### src/rtl/fetch_pkg.sv
// Shared types and constants for the instruction fetch front end.
// Entry layout is what the prefetch FIFO stores per instruction.
package fetch_pkg;

  localparam int PC_W        = 32;
  localparam int DATA_W      = 32;
  localparam int INSTR_BYTES = 4;

  localparam logic [PC_W-1:0] RESET_PC = '0;

  typedef struct packed {
    logic [PC_W-1:0]   pc;
    logic [DATA_W-1:0] instr;
  } fetch_entry_t;

endpackage

### src/rtl/fetch_fifo.sv
// Prefetch FIFO of fetched instructions with their PCs.
// Flush clears everything; entries are read from the head combinationally.
module fetch_fifo
  import fetch_pkg::*;
#(
  parameter int DEPTH = 4,
  parameter int CW    = $clog2(DEPTH + 1)
) (
  input  logic          clk,
  input  logic          reset,
  input  logic          push,
  input  fetch_entry_t  din,
  input  logic          pop,
  input  logic          flush,
  output fetch_entry_t  dout,
  output logic [CW-1:0] count,
  output logic          empty,
  output logic          full
);

  localparam int AW = $clog2(DEPTH);

  fetch_entry_t    mem [DEPTH];
  logic [AW-1:0]   wr_ptr;
  logic [AW-1:0]   rd_ptr;
  logic            do_push;
  logic            do_pop;

  assign empty   = (count == '0);
  assign full    = (count == CW'(DEPTH));
  assign do_pop  = pop && !empty;
  assign do_push = push && (!full || do_pop);
  assign dout    = mem[rd_ptr];

  always_ff @(posedge clk) begin
    if (do_push && !flush && !reset) begin
      mem[wr_ptr] <= din;
    end
  end

  always_ff @(posedge clk) begin
    if (reset || flush) begin
      wr_ptr <= '0;
      rd_ptr <= '0;
      count  <= '0;
    end else begin
      if (do_push) begin
        wr_ptr <= wr_ptr + 1'b1;
      end
      if (do_pop) begin
        rd_ptr <= rd_ptr + 1'b1;
      end
      count <= count + CW'(do_push) - CW'(do_pop);
    end
  end

endmodule

### src/rtl/instr_fetch_unit.sv
// Fetch front end: owns the PC, issues credit-limited imem requests,
// buffers responses and drops stale ones after a redirect.
module instr_fetch_unit
  import fetch_pkg::*;
#(
  parameter int              DATA_W     = 32,
  parameter int              PC_W       = 32,
  parameter int              FIFO_DEPTH = 4,
  parameter logic [PC_W-1:0] RESET_PC   = '0
) (
  input  logic              clk,
  input  logic              reset,
  output logic              imem_req_valid,
  output logic [PC_W-1:0]   imem_req_addr,
  input  logic              imem_req_ready,
  input  logic              imem_resp_valid,
  input  logic [DATA_W-1:0] imem_resp_data,
  input  logic              redirect_valid,
  input  logic [PC_W-1:0]   redirect_pc,
  output logic              instr_valid,
  output logic [DATA_W-1:0] instr_data,
  output logic [PC_W-1:0]   instr_pc,
  input  logic              instr_ready
);

  localparam int CW = $clog2(FIFO_DEPTH + 1);

  logic [PC_W-1:0] fetch_pc;
  logic [PC_W-1:0] resp_pc;
  logic [PC_W-1:0] target;
  logic [CW-1:0]   outstanding;
  logic [CW-1:0]   drop_cnt;
  logic [CW-1:0]   fifo_count;
  logic [CW:0]     used;
  logic            req_fire;
  logic            resp_drop;
  logic            push;
  logic            pop;
  logic            empty;
  logic            full;
  fetch_entry_t    wdata;
  fetch_entry_t    head;

  assign used     = {1'b0, fifo_count} + {1'b0, outstanding};
  assign target   = {redirect_pc[PC_W-1:2], 2'b00};

  assign imem_req_valid = !reset && !redirect_valid
                       && (used < (CW+1)'(FIFO_DEPTH));
  assign imem_req_addr  = fetch_pc;

  assign req_fire  = imem_req_valid && imem_req_ready;
  assign resp_drop = (drop_cnt != '0);
  assign push      = imem_resp_valid && !resp_drop
                  && !redirect_valid;
  assign pop       = instr_valid && instr_ready;

  assign wdata.pc    = resp_pc;
  assign wdata.instr = imem_resp_data;

  fetch_fifo #(
    .DEPTH (FIFO_DEPTH),
    .CW    (CW)
  ) u_fifo (
    .clk   (clk),
    .reset (reset),
    .push  (push),
    .din   (wdata),
    .pop   (pop),
    .flush (redirect_valid),
    .dout  (head),
    .count (fifo_count),
    .empty (empty),
    .full  (full)
  );

  assign instr_valid = !empty;
  assign instr_data  = empty ? '0 : head.instr;
  assign instr_pc    = empty ? '0 : head.pc;

  always_ff @(posedge clk) begin
    if (reset) begin
      fetch_pc    <= RESET_PC;
      resp_pc     <= RESET_PC;
      outstanding <= '0;
      drop_cnt    <= '0;
    end else begin
      outstanding <= outstanding + CW'(req_fire)
                   - CW'(imem_resp_valid);
      unique case (1'b1)
        // in-flight responses, minus one landing now, become stale
        redirect_valid: begin
          fetch_pc <= target;
          resp_pc  <= target;
          drop_cnt <= outstanding - CW'(imem_resp_valid);
        end
        default: begin
          if (req_fire) begin
            fetch_pc <= fetch_pc + PC_W'(INSTR_BYTES);
          end
          if (push) begin
            resp_pc <= resp_pc + PC_W'(INSTR_BYTES);
          end
          if (imem_resp_valid && resp_drop) begin
            drop_cnt <= drop_cnt - 1'b1;
          end
        end
      endcase
    end
  end

  always_ff @(posedge clk) begin
    if (!reset && imem_resp_valid) begin
      assert (outstanding != '0)
        else $error("imem response with none outstanding");
    end
    if (!reset && push && !pop) begin
      assert (!full)
        else $error("imem response into full fifo");
    end
  end

endmodule

### config.mk
export PLATFORM = ihp-sg13g2
export DESIGN_NAME = instr_fetch_unit
export DESIGN_NICKNAME = d
export VERILOG_FILES = /design/src/rtl/fetch_pkg.sv /design/src/rtl/fetch_fifo.sv /design/src/rtl/instr_fetch_unit.sv
export SDC_FILE = /design/constraint.sdc
export NUM_CORES = 1
export LEC_CHECK = 0
export ABC_AREA = 1
export BUFFER_PORTS_ARGS = -buffer_cell sg13g2_buf_1
export CAP_MARGIN = 20
export CELL_PAD_IN_SITES_DETAIL_PLACEMENT = 0
export CELL_PAD_IN_SITES_GLOBAL_PLACEMENT = 2
export CORE_MARGIN = 22
export CORE_UTILIZATION = 42
export DETAILED_ROUTE_END_ITERATION = 6
export PLACE_DENSITY_LB_ADDON = 0.1
export RECOVER_POWER = 50
export SYNTH_ARGS = -nofsm -noshare
export SYNTH_HDL_FRONTEND = slang
export SYNTH_SLANG_ARGS = --single-unit
### constraint.sdc
create_clock -name clk -period 5.85 [get_ports clk]
set_clock_uncertainty 0.2 [all_clocks]
set_input_delay 0.585 -clock clk [delete_from_list [all_inputs] [get_ports clk]]
set_output_delay 0.585 -clock clk [all_outputs]
set_load 0.01 [all_outputs]
==> results of run 1 <==
-- synth_stat cells, drive strengths merged --
library cell    n  area share
o21ai         344        0.11
dfrbpq        323        0.55
nand2         315       0.079
a21oi         209       0.066
inv           178       0.034
nand2b        138       0.043
buf           135       0.036
nand3         113       0.035
a22oi          38       0.014
nor2           30      0.0075
nor3           22      0.0094
nand4          11      0.0041
xnor2          10      0.0050
a221oi          7      0.0035
nand3b          5      0.0022
nor2b           5      0.0016
xor2            3      0.0015
a21o            1     0.00044
and2            1     0.00031
and4            1     0.00050
nor4            1     0.00038
tiehi           1     0.00025
tielo           1     0.00025
-- how the worst min path moves through the flow --
| stage | end | cells after the start |
|---|---|---|
| floorplan | u_fifo.mem[0][0] | 2 |
| global placement | u_fifo.mem[1][25] | 2 |
| detailed placement | u_fifo.mem[1][19] | 2 |
| CTS | u_fifo.mem[0][35] | 2 |
| global route | u_fifo.mem[2][38] | 2 |
| finish | u_fifo.mem[0][22] | 2 |
-- flip-flops by register name, indices dropped and copies added, names as in the netlist, named ones only --
register and count:
u_fifo.wr_ptr 2, u_fifo.mem 248, drop_cnt 3, u_fifo.rd_ptr 2
resp_pc 30, u_fifo.count 3, outstanding 3, imem_req_addr 30
-- cell usage in the layout, fill, tap and decap left out --
master    instances
a21oi_1         208
and2_1            1
tielo             4
a21oi_2           1
buf_16           49
xor2_1            3
nand3_1         113
dfrbpq_1        323
inv_1           178
nor4_1            1
tiehi           323
nor2b_1           5
buf_8             9
nand2_1         315
nand3b_1          5
a21o_1            1
a22oi_1          38
and4_1            1
xnor2_1          10
buf_1           341
a221oi_1          7
nor3_2            3
nor3_1           19
nor2_1           30
nand2b_1        138
o21ai_1         344
nand4_1          11
-- area by class of cell --
type                            count  share of cell area
Multi-Input combinational cell   1254               0.314
Timing Repair Buffer              341              0.0705
Sequential cell                   323               0.451
Clock buffer                       58              0.0694
Tie cell                          327              0.0677
Inverter                          178              0.0276
-- routing by layer --
layer,part of all wire,wire [microns],track usage
Metal5,0,0,0
Metal3,0.47,27200,0.138
Metal2,0.52,30200,0.189
Metal4,0.0094,546,0
-- per-stage QoR --
| step | util | setup WS, ps | cell area [sq um] | instances | hold slack, ps |
|---|---|---|---|---|---|
| floorplan | - | 3230 | 31300 | 2217 | 65.7 |
| global placement | 0.478 | 2420 | 32700 | 2423 | 74.8 |
| detailed placement | 0.478 | 2380 | 32700 | 2423 | 78.9 |
| CTS | 0.514 | 2570 | 35100 | 2481 | 87.6 |
| global route | 0.513 | 1650 | 35100 | 2481 | 95.0 |
| finish | 0.513 | 2090 | 35100 | 2481 | 82.6 |
-- kinds of logic (layout without fill, tap and decap cells) --
kind of cell    Yosys count  after routing  share of synthesized area
simple gates            642            642                      0.184
other cells               2            327                   0.000502
buf+inv                 313            577                     0.0696
compound gates          599            599                      0.192
flops                   323            323                      0.547
xor+xnor                 13             13                    0.00653
-- report_power, final --
group          internal, mW  switching (mW)
registers              3.32          0.0798
logic                 0.192           0.283
clock network          1.32           0.678
total                  4.83            1.04
-- worst max-delay path, cell delays in order (launching register included) --
cell and delay [ps]:
dfrbpq_1 240, nand3_1 190, nor3_1 330, nand4_1 320, nor3_1 320, nand4_1 260
nor3_1 260, nand4_1 250, nor3_1 280, nand4_1 330, nor3_2 260, nand3_1 150
nand2_1 60, nand3_1 90, a21oi_2 70
==> impl_metrics.json, run 1 <==
{
  "outcome": "finished, final reports clean",
  "hpwlAfterDp_mm": 45.3,
  "r2r-start": "imem_req_addr[2]",
  "maxSlewViolCount": 0,
  "yosysSeqAreaShare": 0.547,
  "insertion_delay_ps": 330,
  "vias": 13566,
  "slew_headroom": 0.784,
  "maxCapViolations": 0,
  "startpoint_type": "flop",
  "crit_path_end_kind": "flop",
  "drt_iter0_markers": 521,
  "drv_fanout": 0,
  "fp.dieW_microns": 306,
  "power_density_nw_per_um2": 167,
  "post_cts_resized": 0,
  "synthToLayoutAreaGrowth_pct": 21.4,
  "r2r_slack_ps": 2090,
  "rsz0062_at_grt": "no",
  "finish.net_count": 2545,
  "final.period_utilization": 0.643,
  "io_buffers": 161,
  "setup_viol": 0,
  "postCtsSetupRepairBufs": 0,
  "cts_tree": "done",
  "rr_worst_depth": 14,
  "drive_gt1_frac": 0.0250,
  "tapCellCount": 0,
  "ant_nets": 0,
  "multi_input_area_sq_um": 11000,
  "synthCells": 1892,
  "tightest_slew_ps": 542,
  "rows": 69,
  "hold_viol_final": 0,
  "fmax_mhz": 266,
  "ctsHoldBuffers": 0,
  "fin_crit_ps": 3760,
  "ys_ff_latch": 323,
  "grt_max_degree": 9,
  "viasPerCell": 5.47,
  "core_sq_um": 68400,
  "critPathKind": "flop to flop",
  "crit_fanout": 7,
  "drc": 0,
  "syn_avg_cell_area_sq_um": 15.3,
  "ys_types": 28,
  "overflow": 0,
  "start_util": 0.423,
  "total_power_mw": 5.88,
  "hp-start": "u_fifo.mem[0][22]",
  "cts_buffers": 50,
  "wire_per_inst_microns": 23.4,
  "fp.dieH_microns": 306,
  "htreeDepth": 3,
  "cts_buffer_depth": 3,
  "timing.rr.end": "imem_req_addr[29]",
  "cp-startpoint": "imem_req_addr[2]",
  "tns_ps": 0,
  "fillCellCount": 4044,
  "grt_pass1_vias": 14331,
  "grt_util_all_layers": 0.0805,
  "netlist_area_sq_um": 28900,
  "final-seq-area_sq_um": 15800,
  "n_antenna_cell": 0,
  "hold_class": "flop to flop",
  "detail_route.first_pass.iterations": 5,
  "power_leakage_nw": 2220,
  "yosys_warnings": 1,
  "cts.sinks": 323,
  "required_ps": 5850,
  "critPathCapture": "imem_req_addr[29]",
  "antenna_found_initial": 0,
  "worstPathArrival_ps": 3760,
  "gp_congestion": 0.524,
  "die-area_sq_um": 93800,
  "grt_pass1_wl_mm": 91.1,
  "io_pins": 168,
  "routed_wl_mm": 58.0,
  "root_buffer": "buf_8",
  "path_clk_slew_ps": 30,
  "ir_drop_mv": 7.14
}
(Power assumes the default switching activity.)
==> inputs of run 2 (changes only) <==
--- a/config.mk
+++ b/config.mk
@@ -11,7 +11,7 @@
 export CELL_PAD_IN_SITES_DETAIL_PLACEMENT = 0
 export CELL_PAD_IN_SITES_GLOBAL_PLACEMENT = 2
 export CORE_MARGIN = 22
-export CORE_UTILIZATION = 42
+export CORE_UTILIZATION = 35
 export DETAILED_ROUTE_END_ITERATION = 6
 export PLACE_DENSITY_LB_ADDON = 0.1
 export RECOVER_POWER = 50
==> constraint.sdc (replaced) <==
create_clock -name clk -period 3.05 [get_ports clk]
set_clock_uncertainty 0.2 [all_clocks]
set_input_delay 0.305 -clock clk [delete_from_list [all_inputs] [get_ports clk]]
set_output_delay 0.305 -clock clk [all_outputs]
set_load 0.01 [all_outputs]
==> run 2 against run 1 <==
Against the previous run: routed wire length is 6.6% higher; non-clock buffer count increased by 42; final area is 1.9% higher; sequential cell count did not move; global-route usage is 0.78 points lower; first-iteration DRC count decreased by 7.9%; largest cell class unchanged.
==> impl_metrics.json, run 2 (synthesis results as in run 1) <==
{
  "gr-usage-metal4": 0,
  "crit_path_end_kind": "flop",
  "tns_ps": 0,
  "power_leakage_nw": 2990,
  "power_density_nw_per_um2": 323,
  "viasPerCell": 5.43,
  "antenna_found_initial": 0,
  "cts_buffer_depth": 3,
  "maxCapViolations": 0,
  "tapCellCount": 0,
  "top_usage_layer": "Metal2",
  "rsz0062_at_grt": "no",
  "maxSlewViolCount": 0,
  "hold_class": "input pin to flop",
  "use_metal3": 0.129,
  "grt_util_all_layers": 0.0727,
  "fin_crit_ps": 2770,
  "grt_max_degree": 9,
  "critPathKind": "flop to flop",
  "core_sq_um": 81400,
  "outcome": "finished, final reports clean",
  "dpl_cell_area_sq_um": 33100,
  "overflow": 0,
  "io_pins": 168,
  "final_cells": 2523,
  "io_buffers": 161,
  "cts_tree": "done",
  "placed_cells": 2458,
  "ant_nets": 0,
  "final_common_cell": "buf_1",
  "cts.sinks": 323,
  "top_register": "u_fifo.mem",
  "routed_wl_mm": 61.8,
  "drive_gt1_frac": 0.0353,
  "stdcell_area_sq_um": 35700,
  "detail_route.first_pass.iterations": 4,
  "cts_buffers": 50,
  "drc": 0,
  "fillCellCount": 5118,
  "n_antenna_cell": 0,
  "start_util": 0.355,
  "drt_iter0_markers": 480,
  "root_buffer": "buf_16",
  "synthToLayoutAreaGrowth_pct": 23.7,
  "use_metal2": 0.165,
  "fp.dieH_microns": 331,
  "htreeDepth": 3,
  "tightest_slew_ps": 519,
  "grt_pass1_wl_mm": 95.8,
  "hold_viol_final": 0,
  "rows": 75,
  "insertion_delay_ps": 280,
  "path_clk_slew_ps": 30,
  "startpoint_type": "flop",
  "final.period_utilization": 0.908,
  "die-area_sq_um": 110000,
  "hpwlAfterDp_mm": 47.8,
  "grt_pass1_vias": 14444,
  "fmax_mhz": 361,
  "crit_fanout": 7,
  "vias": 13709,
  "setup_viol": 0,
  "gp_congestion": 0.517,
  "fp.dieW_microns": 331,
  "largest_register_ffs": 248,
  "wire_per_inst_microns": 24.5,
  "finish.net_count": 2587,
  "ir_drop_mv": 4.67,
  "slew_headroom": 0.793,
  "final_cell_mix": "buf_1 (362), o21ai_1 (344), dfrbpq_1 (323), tiehi (323), nand2_1 (315)",
  "drv_fanout": 0,
  "post_cts_resized": 0,
  "worstPathArrival_ps": 2720,
  "required_ps": 3000
}
==> run 2: worst paths after layout <==
| kind | depth (start not counted) | start | to | slack [ps] |
|---|---|---|---|---|
| worst max-delay path | 16 | resp_pc[2] | resp_pc[29] | 280 |
| worst min-delay path | 3 | redirect_pc[15] | imem_req_addr[15] | 40 |
| worst max register to register | 16 | resp_pc[2] | resp_pc[29] | 280 |
| worst min register to register | 2 | u_fifo.mem[1][53] | u_fifo.mem[1][53] | 80 |
==> run 2: critical path, stage by stage, from the launching register on <==
cell	delay (ps)
dfrbpq_1	220
nand3_1	170
nor3_2	160
nand4_1	170
nor3_2	160
nand4_1	150
buf_2	120
nor3_2	120
nand4_1	180
nor3_2	160
nand4_1	130
buf_2	120
nor3_2	190
inv_1	100
o21ai_1	100
nand3_1	90
a21oi_1	70
==> run 2: power by group <==
group	switching (mW)	total (mW)	internal, mW
Clock	1.36	4.12	2.76
Sequential	0.151	6.52	6.37
Combinational	0.547	0.920	0.373
==> run 2: final cells by class <==
cell class / instances / area (sq um) / area share
clock buffers: 58 / 2630 / 0.0736
inverters: 178 / 969 / 0.0271
multi-input cells: 1254 / 11100 / 0.309
flip-flops and latches: 323 / 15800 / 0.443
tie cells: 327 / 2370 / 0.0664
repair buffers: 383 / 2890 / 0.0809
==> run 2: per-layer routing <==
metal / routed length (microns) / share of wire / up-vias
Metal1: - / - / 7499
Metal2: 31400 / 0.51 / 6098
Metal3: 29900 / 0.48 / 112
Metal4: 548 / 0.0089 / 0
Metal5: 0 / 0 / -
==> run 2: metrics by stage <==
stage / worst slack, ps / hold WS (ps) / utilization / power, mW
after floorplan: 430 / 65.7 / - / 7.19
after global placement: 231 / 74.7 / 0.407 / 7.47
after detailed placement: 143 / 78.4 / 0.407 / 7.49
after CTS: 126 / 3.70 / 0.439 / 11.6
after global routing: 5.38 / 17.8 / 0.439 / 12.0
final: 280 / 42.3 / 0.439 / 11.6
==> run 2: repair_timing <==
action / in CTS / in global routing
hold buffers: 1 / 0
endpoints found under the hold margin: 1 / 0
setup buffers: 0 / 6
endpoints found under the setup margin: 0 / 6
==> inputs of run 3 (changes only) <==
--- a/config.mk
+++ b/config.mk
@@ -6,13 +6,13 @@
 export NUM_CORES = 1
 export LEC_CHECK = 0
 export ABC_AREA = 1
-export BUFFER_PORTS_ARGS = -buffer_cell sg13g2_buf_1
 export CAP_MARGIN = 20
 export CELL_PAD_IN_SITES_DETAIL_PLACEMENT = 0
 export CELL_PAD_IN_SITES_GLOBAL_PLACEMENT = 2
 export CORE_MARGIN = 22
-export CORE_UTILIZATION = 35
+export CORE_UTILIZATION = 37
 export DETAILED_ROUTE_END_ITERATION = 6
+export DONT_BUFFER_PORTS = 1
 export PLACE_DENSITY_LB_ADDON = 0.1
 export RECOVER_POWER = 50
 export SYNTH_ARGS = -nofsm -noshare
==> run 3 against run 2 <==
Against the previous run: the flow now finishes with violations (negative hold slack); final area shrank 0.97%; non-clock buffer count shrank 117; core utilization grew 2.0 points; sequential power is essentially flat; sequential share of layout area grew 0.43 points; fmax shrank 2.5%; global-route usage grew 0.34 points; first-iteration DRC count shrank 6.3%.
==> impl_metrics.json, run 3 (synthesis results as in run 1) <==
{
  "outcome": "finished, violations left",
  "violations": "negative hold slack",
  "path_clk_slew_ps": 30,
  "setup_viol": 0,
  "hpwlAfterDp_mm": 46.1,
  "slew_headroom": 0.790,
  "cts.sinks": 323,
  "maxSlewViolCount": 0,
  "required_ps": 3000,
  "cp_num_buf_inv": 3,
  "crit_path_end_kind": "flop",
  "wire_per_inst_microns": 25.3,
  "path_delay_family": "simple AND/OR/NAND/NOR gates",
  "stdcell_area_sq_um": 35400,
  "io_pins": 168,
  "final_cell_mix": "o21ai_1 (344), dfrbpq_1 (323), tiehi (323)",
  "grt_pass1_vias": 13900,
  "cpMostUsedCell": "nor3_2",
  "drc": 0,
  "start_util": 0.375,
  "root_buffer": "buf_16",
  "final_common_cell": "o21ai_1",
  "startpoint_type": "flop",
  "io_buffers": 0,
  "drt_iter0_markers": 450,
  "critPathKind": "flop to flop",
  "grt_max_degree": 70,
  "power_density_nw_per_um2": 326,
  "fp.dieW_microns": 324,
  "tapCellCount": 0,
  "fmax_mhz": 352,
  "power_leakage_nw": 2770,
  "n_antenna_cell": 0,
  "cts_tree": "done",
  "metal2Wirelength_mm": 31.0,
  "htreeDepth": 3,
  "pre_cts_slack_ps": 144,
  "grt_util_all_layers": 0.0760,
  "cts_buffer_depth": 3,
  "gp_congestion": 0.519,
  "tightest_slew_ps": 527,
  "ant_nets": 0,
  "core_sq_um": 77100,
  "hold_class": "input pin to flop",
  "fin_crit_ps": 2840,
  "overflow": 0,
  "insertion_delay_ps": 280,
  "detail_route.first_pass.iterations": 4,
  "slowest_stage": "dfrbpq_1",
  "rows": 73,
  "worst_slack_ps": 209,
  "maxCapViolations": 0,
  "crit_path_cell_trace": "nand3_1 > nor3_2 > nand4_1 > nor3_2 > nand4_1 > buf_2 > nor3_2 > nand4_1 > nor3_2 > nand4_1 > buf_4 > nor3_2 > inv_1 > o21ai_1 > nand3_1 > a21oi_1",
  "die-area_sq_um": 105000,
  "antenna_found_initial": 0,
  "crit_fanout": 7,
  "top_register": "u_fifo.mem",
  "total_power_mw": 11.5,
  "synthToLayoutAreaGrowth_pct": 22.5,
  "grt_pass1_wl_mm": 93.3,
  "cts_buffers": 50,
  "route.metal3.wl_mm": 29.4,
  "finish.net_count": 2470,
  "drive_gt1_frac": 0.0357,
  "final_cells": 2406,
  "dpl_cell_area_sq_um": 31600,
  "viasPerCell": 5.53,
  "hold_ws_ps": -19.7,
  "placed_cells": 2272,
  "dr_wl_metal4_microns": 502,
  "hold_viol_final": 5,
  "routed_wl_mm": 60.9,
  "crit_path_max_incr_delay_ps": 230,
  "final.period_utilization": 0.932,
  "rsz0062_at_grt": "yes",
  "drv_fanout": 0,
  "ir_drop_mv": 6.15,
  "largest_register_ffs": 248,
  "fp.dieH_microns": 324,
  "worstPathArrival_ps": 2790,
  "vias": 13302
}
run 3: timing repair:
item,in CTS,in global routing
endpoints found under the setup margin,0,12
setup buffers,0,5
endpoints found under the hold margin,189,0
hold buffers,62,0
gates resized for setup,0,0
run 3: worst register-to-register path, delay by kind of cell, from the launching register on:
family                 cells  stage delay (ps)
AND/OR/NAND/NOR           11             1760
flip-flops                 1              230
buffers and inverters      3              340
AO/OA/AOI/OAI              2              180
run 3: per-stage QoR:
| stage | setup TNS [ps] | utilization |
|---|---|---|
| final | 0 | 0.459 |
| after global routing | -54.5 | 0.459 |
| after CTS | 0 | 0.458 |
| after detailed placement | 0 | 0.411 |
| after global placement | 0 | 0.411 |
| after floorplan | 0 | - |
run 3: worst paths after layout:
check | endpoint | cells after the start | startpoint | slack (ps)
max | resp_pc[29] | 16 | resp_pc[2] | 210
min | resp_pc[5] | 2 | redirect_valid | -20
max reg2reg | resp_pc[29] | 16 | resp_pc[2] | 210
min reg2reg | u_fifo.mem[0][23] | 2 | u_fifo.mem[0][23] | 80
run 3: layer usage:
layer | vias to the layer above | global-route usage | part of all wire
Metal5 | - | 0 | 0
Metal4 | 0 | 0 | 0.0082
Metal3 | 104 | 0.134 | 0.48
Metal2 | 5929 | 0.174 | 0.51
Metal1 | 7269 | - | -
run 3: layout make-up:
class / count / area, sq um
tie cells: 327 / 2370
fillers: 4703 / 41700
flip-flops and latches: 323 / 15800
repair buffers: 266 / 2550
multi-input cells: 1254 / 11100
clock buffers: 58 / 2630
inverters: 178 / 969
run 3: power by group:
part / internal [mW] / switching [mW]
registers: 6.37 / 0.161
logic: 0.382 / 0.521
clock network: 2.76 / 1.35
total: 9.51 / 2.03
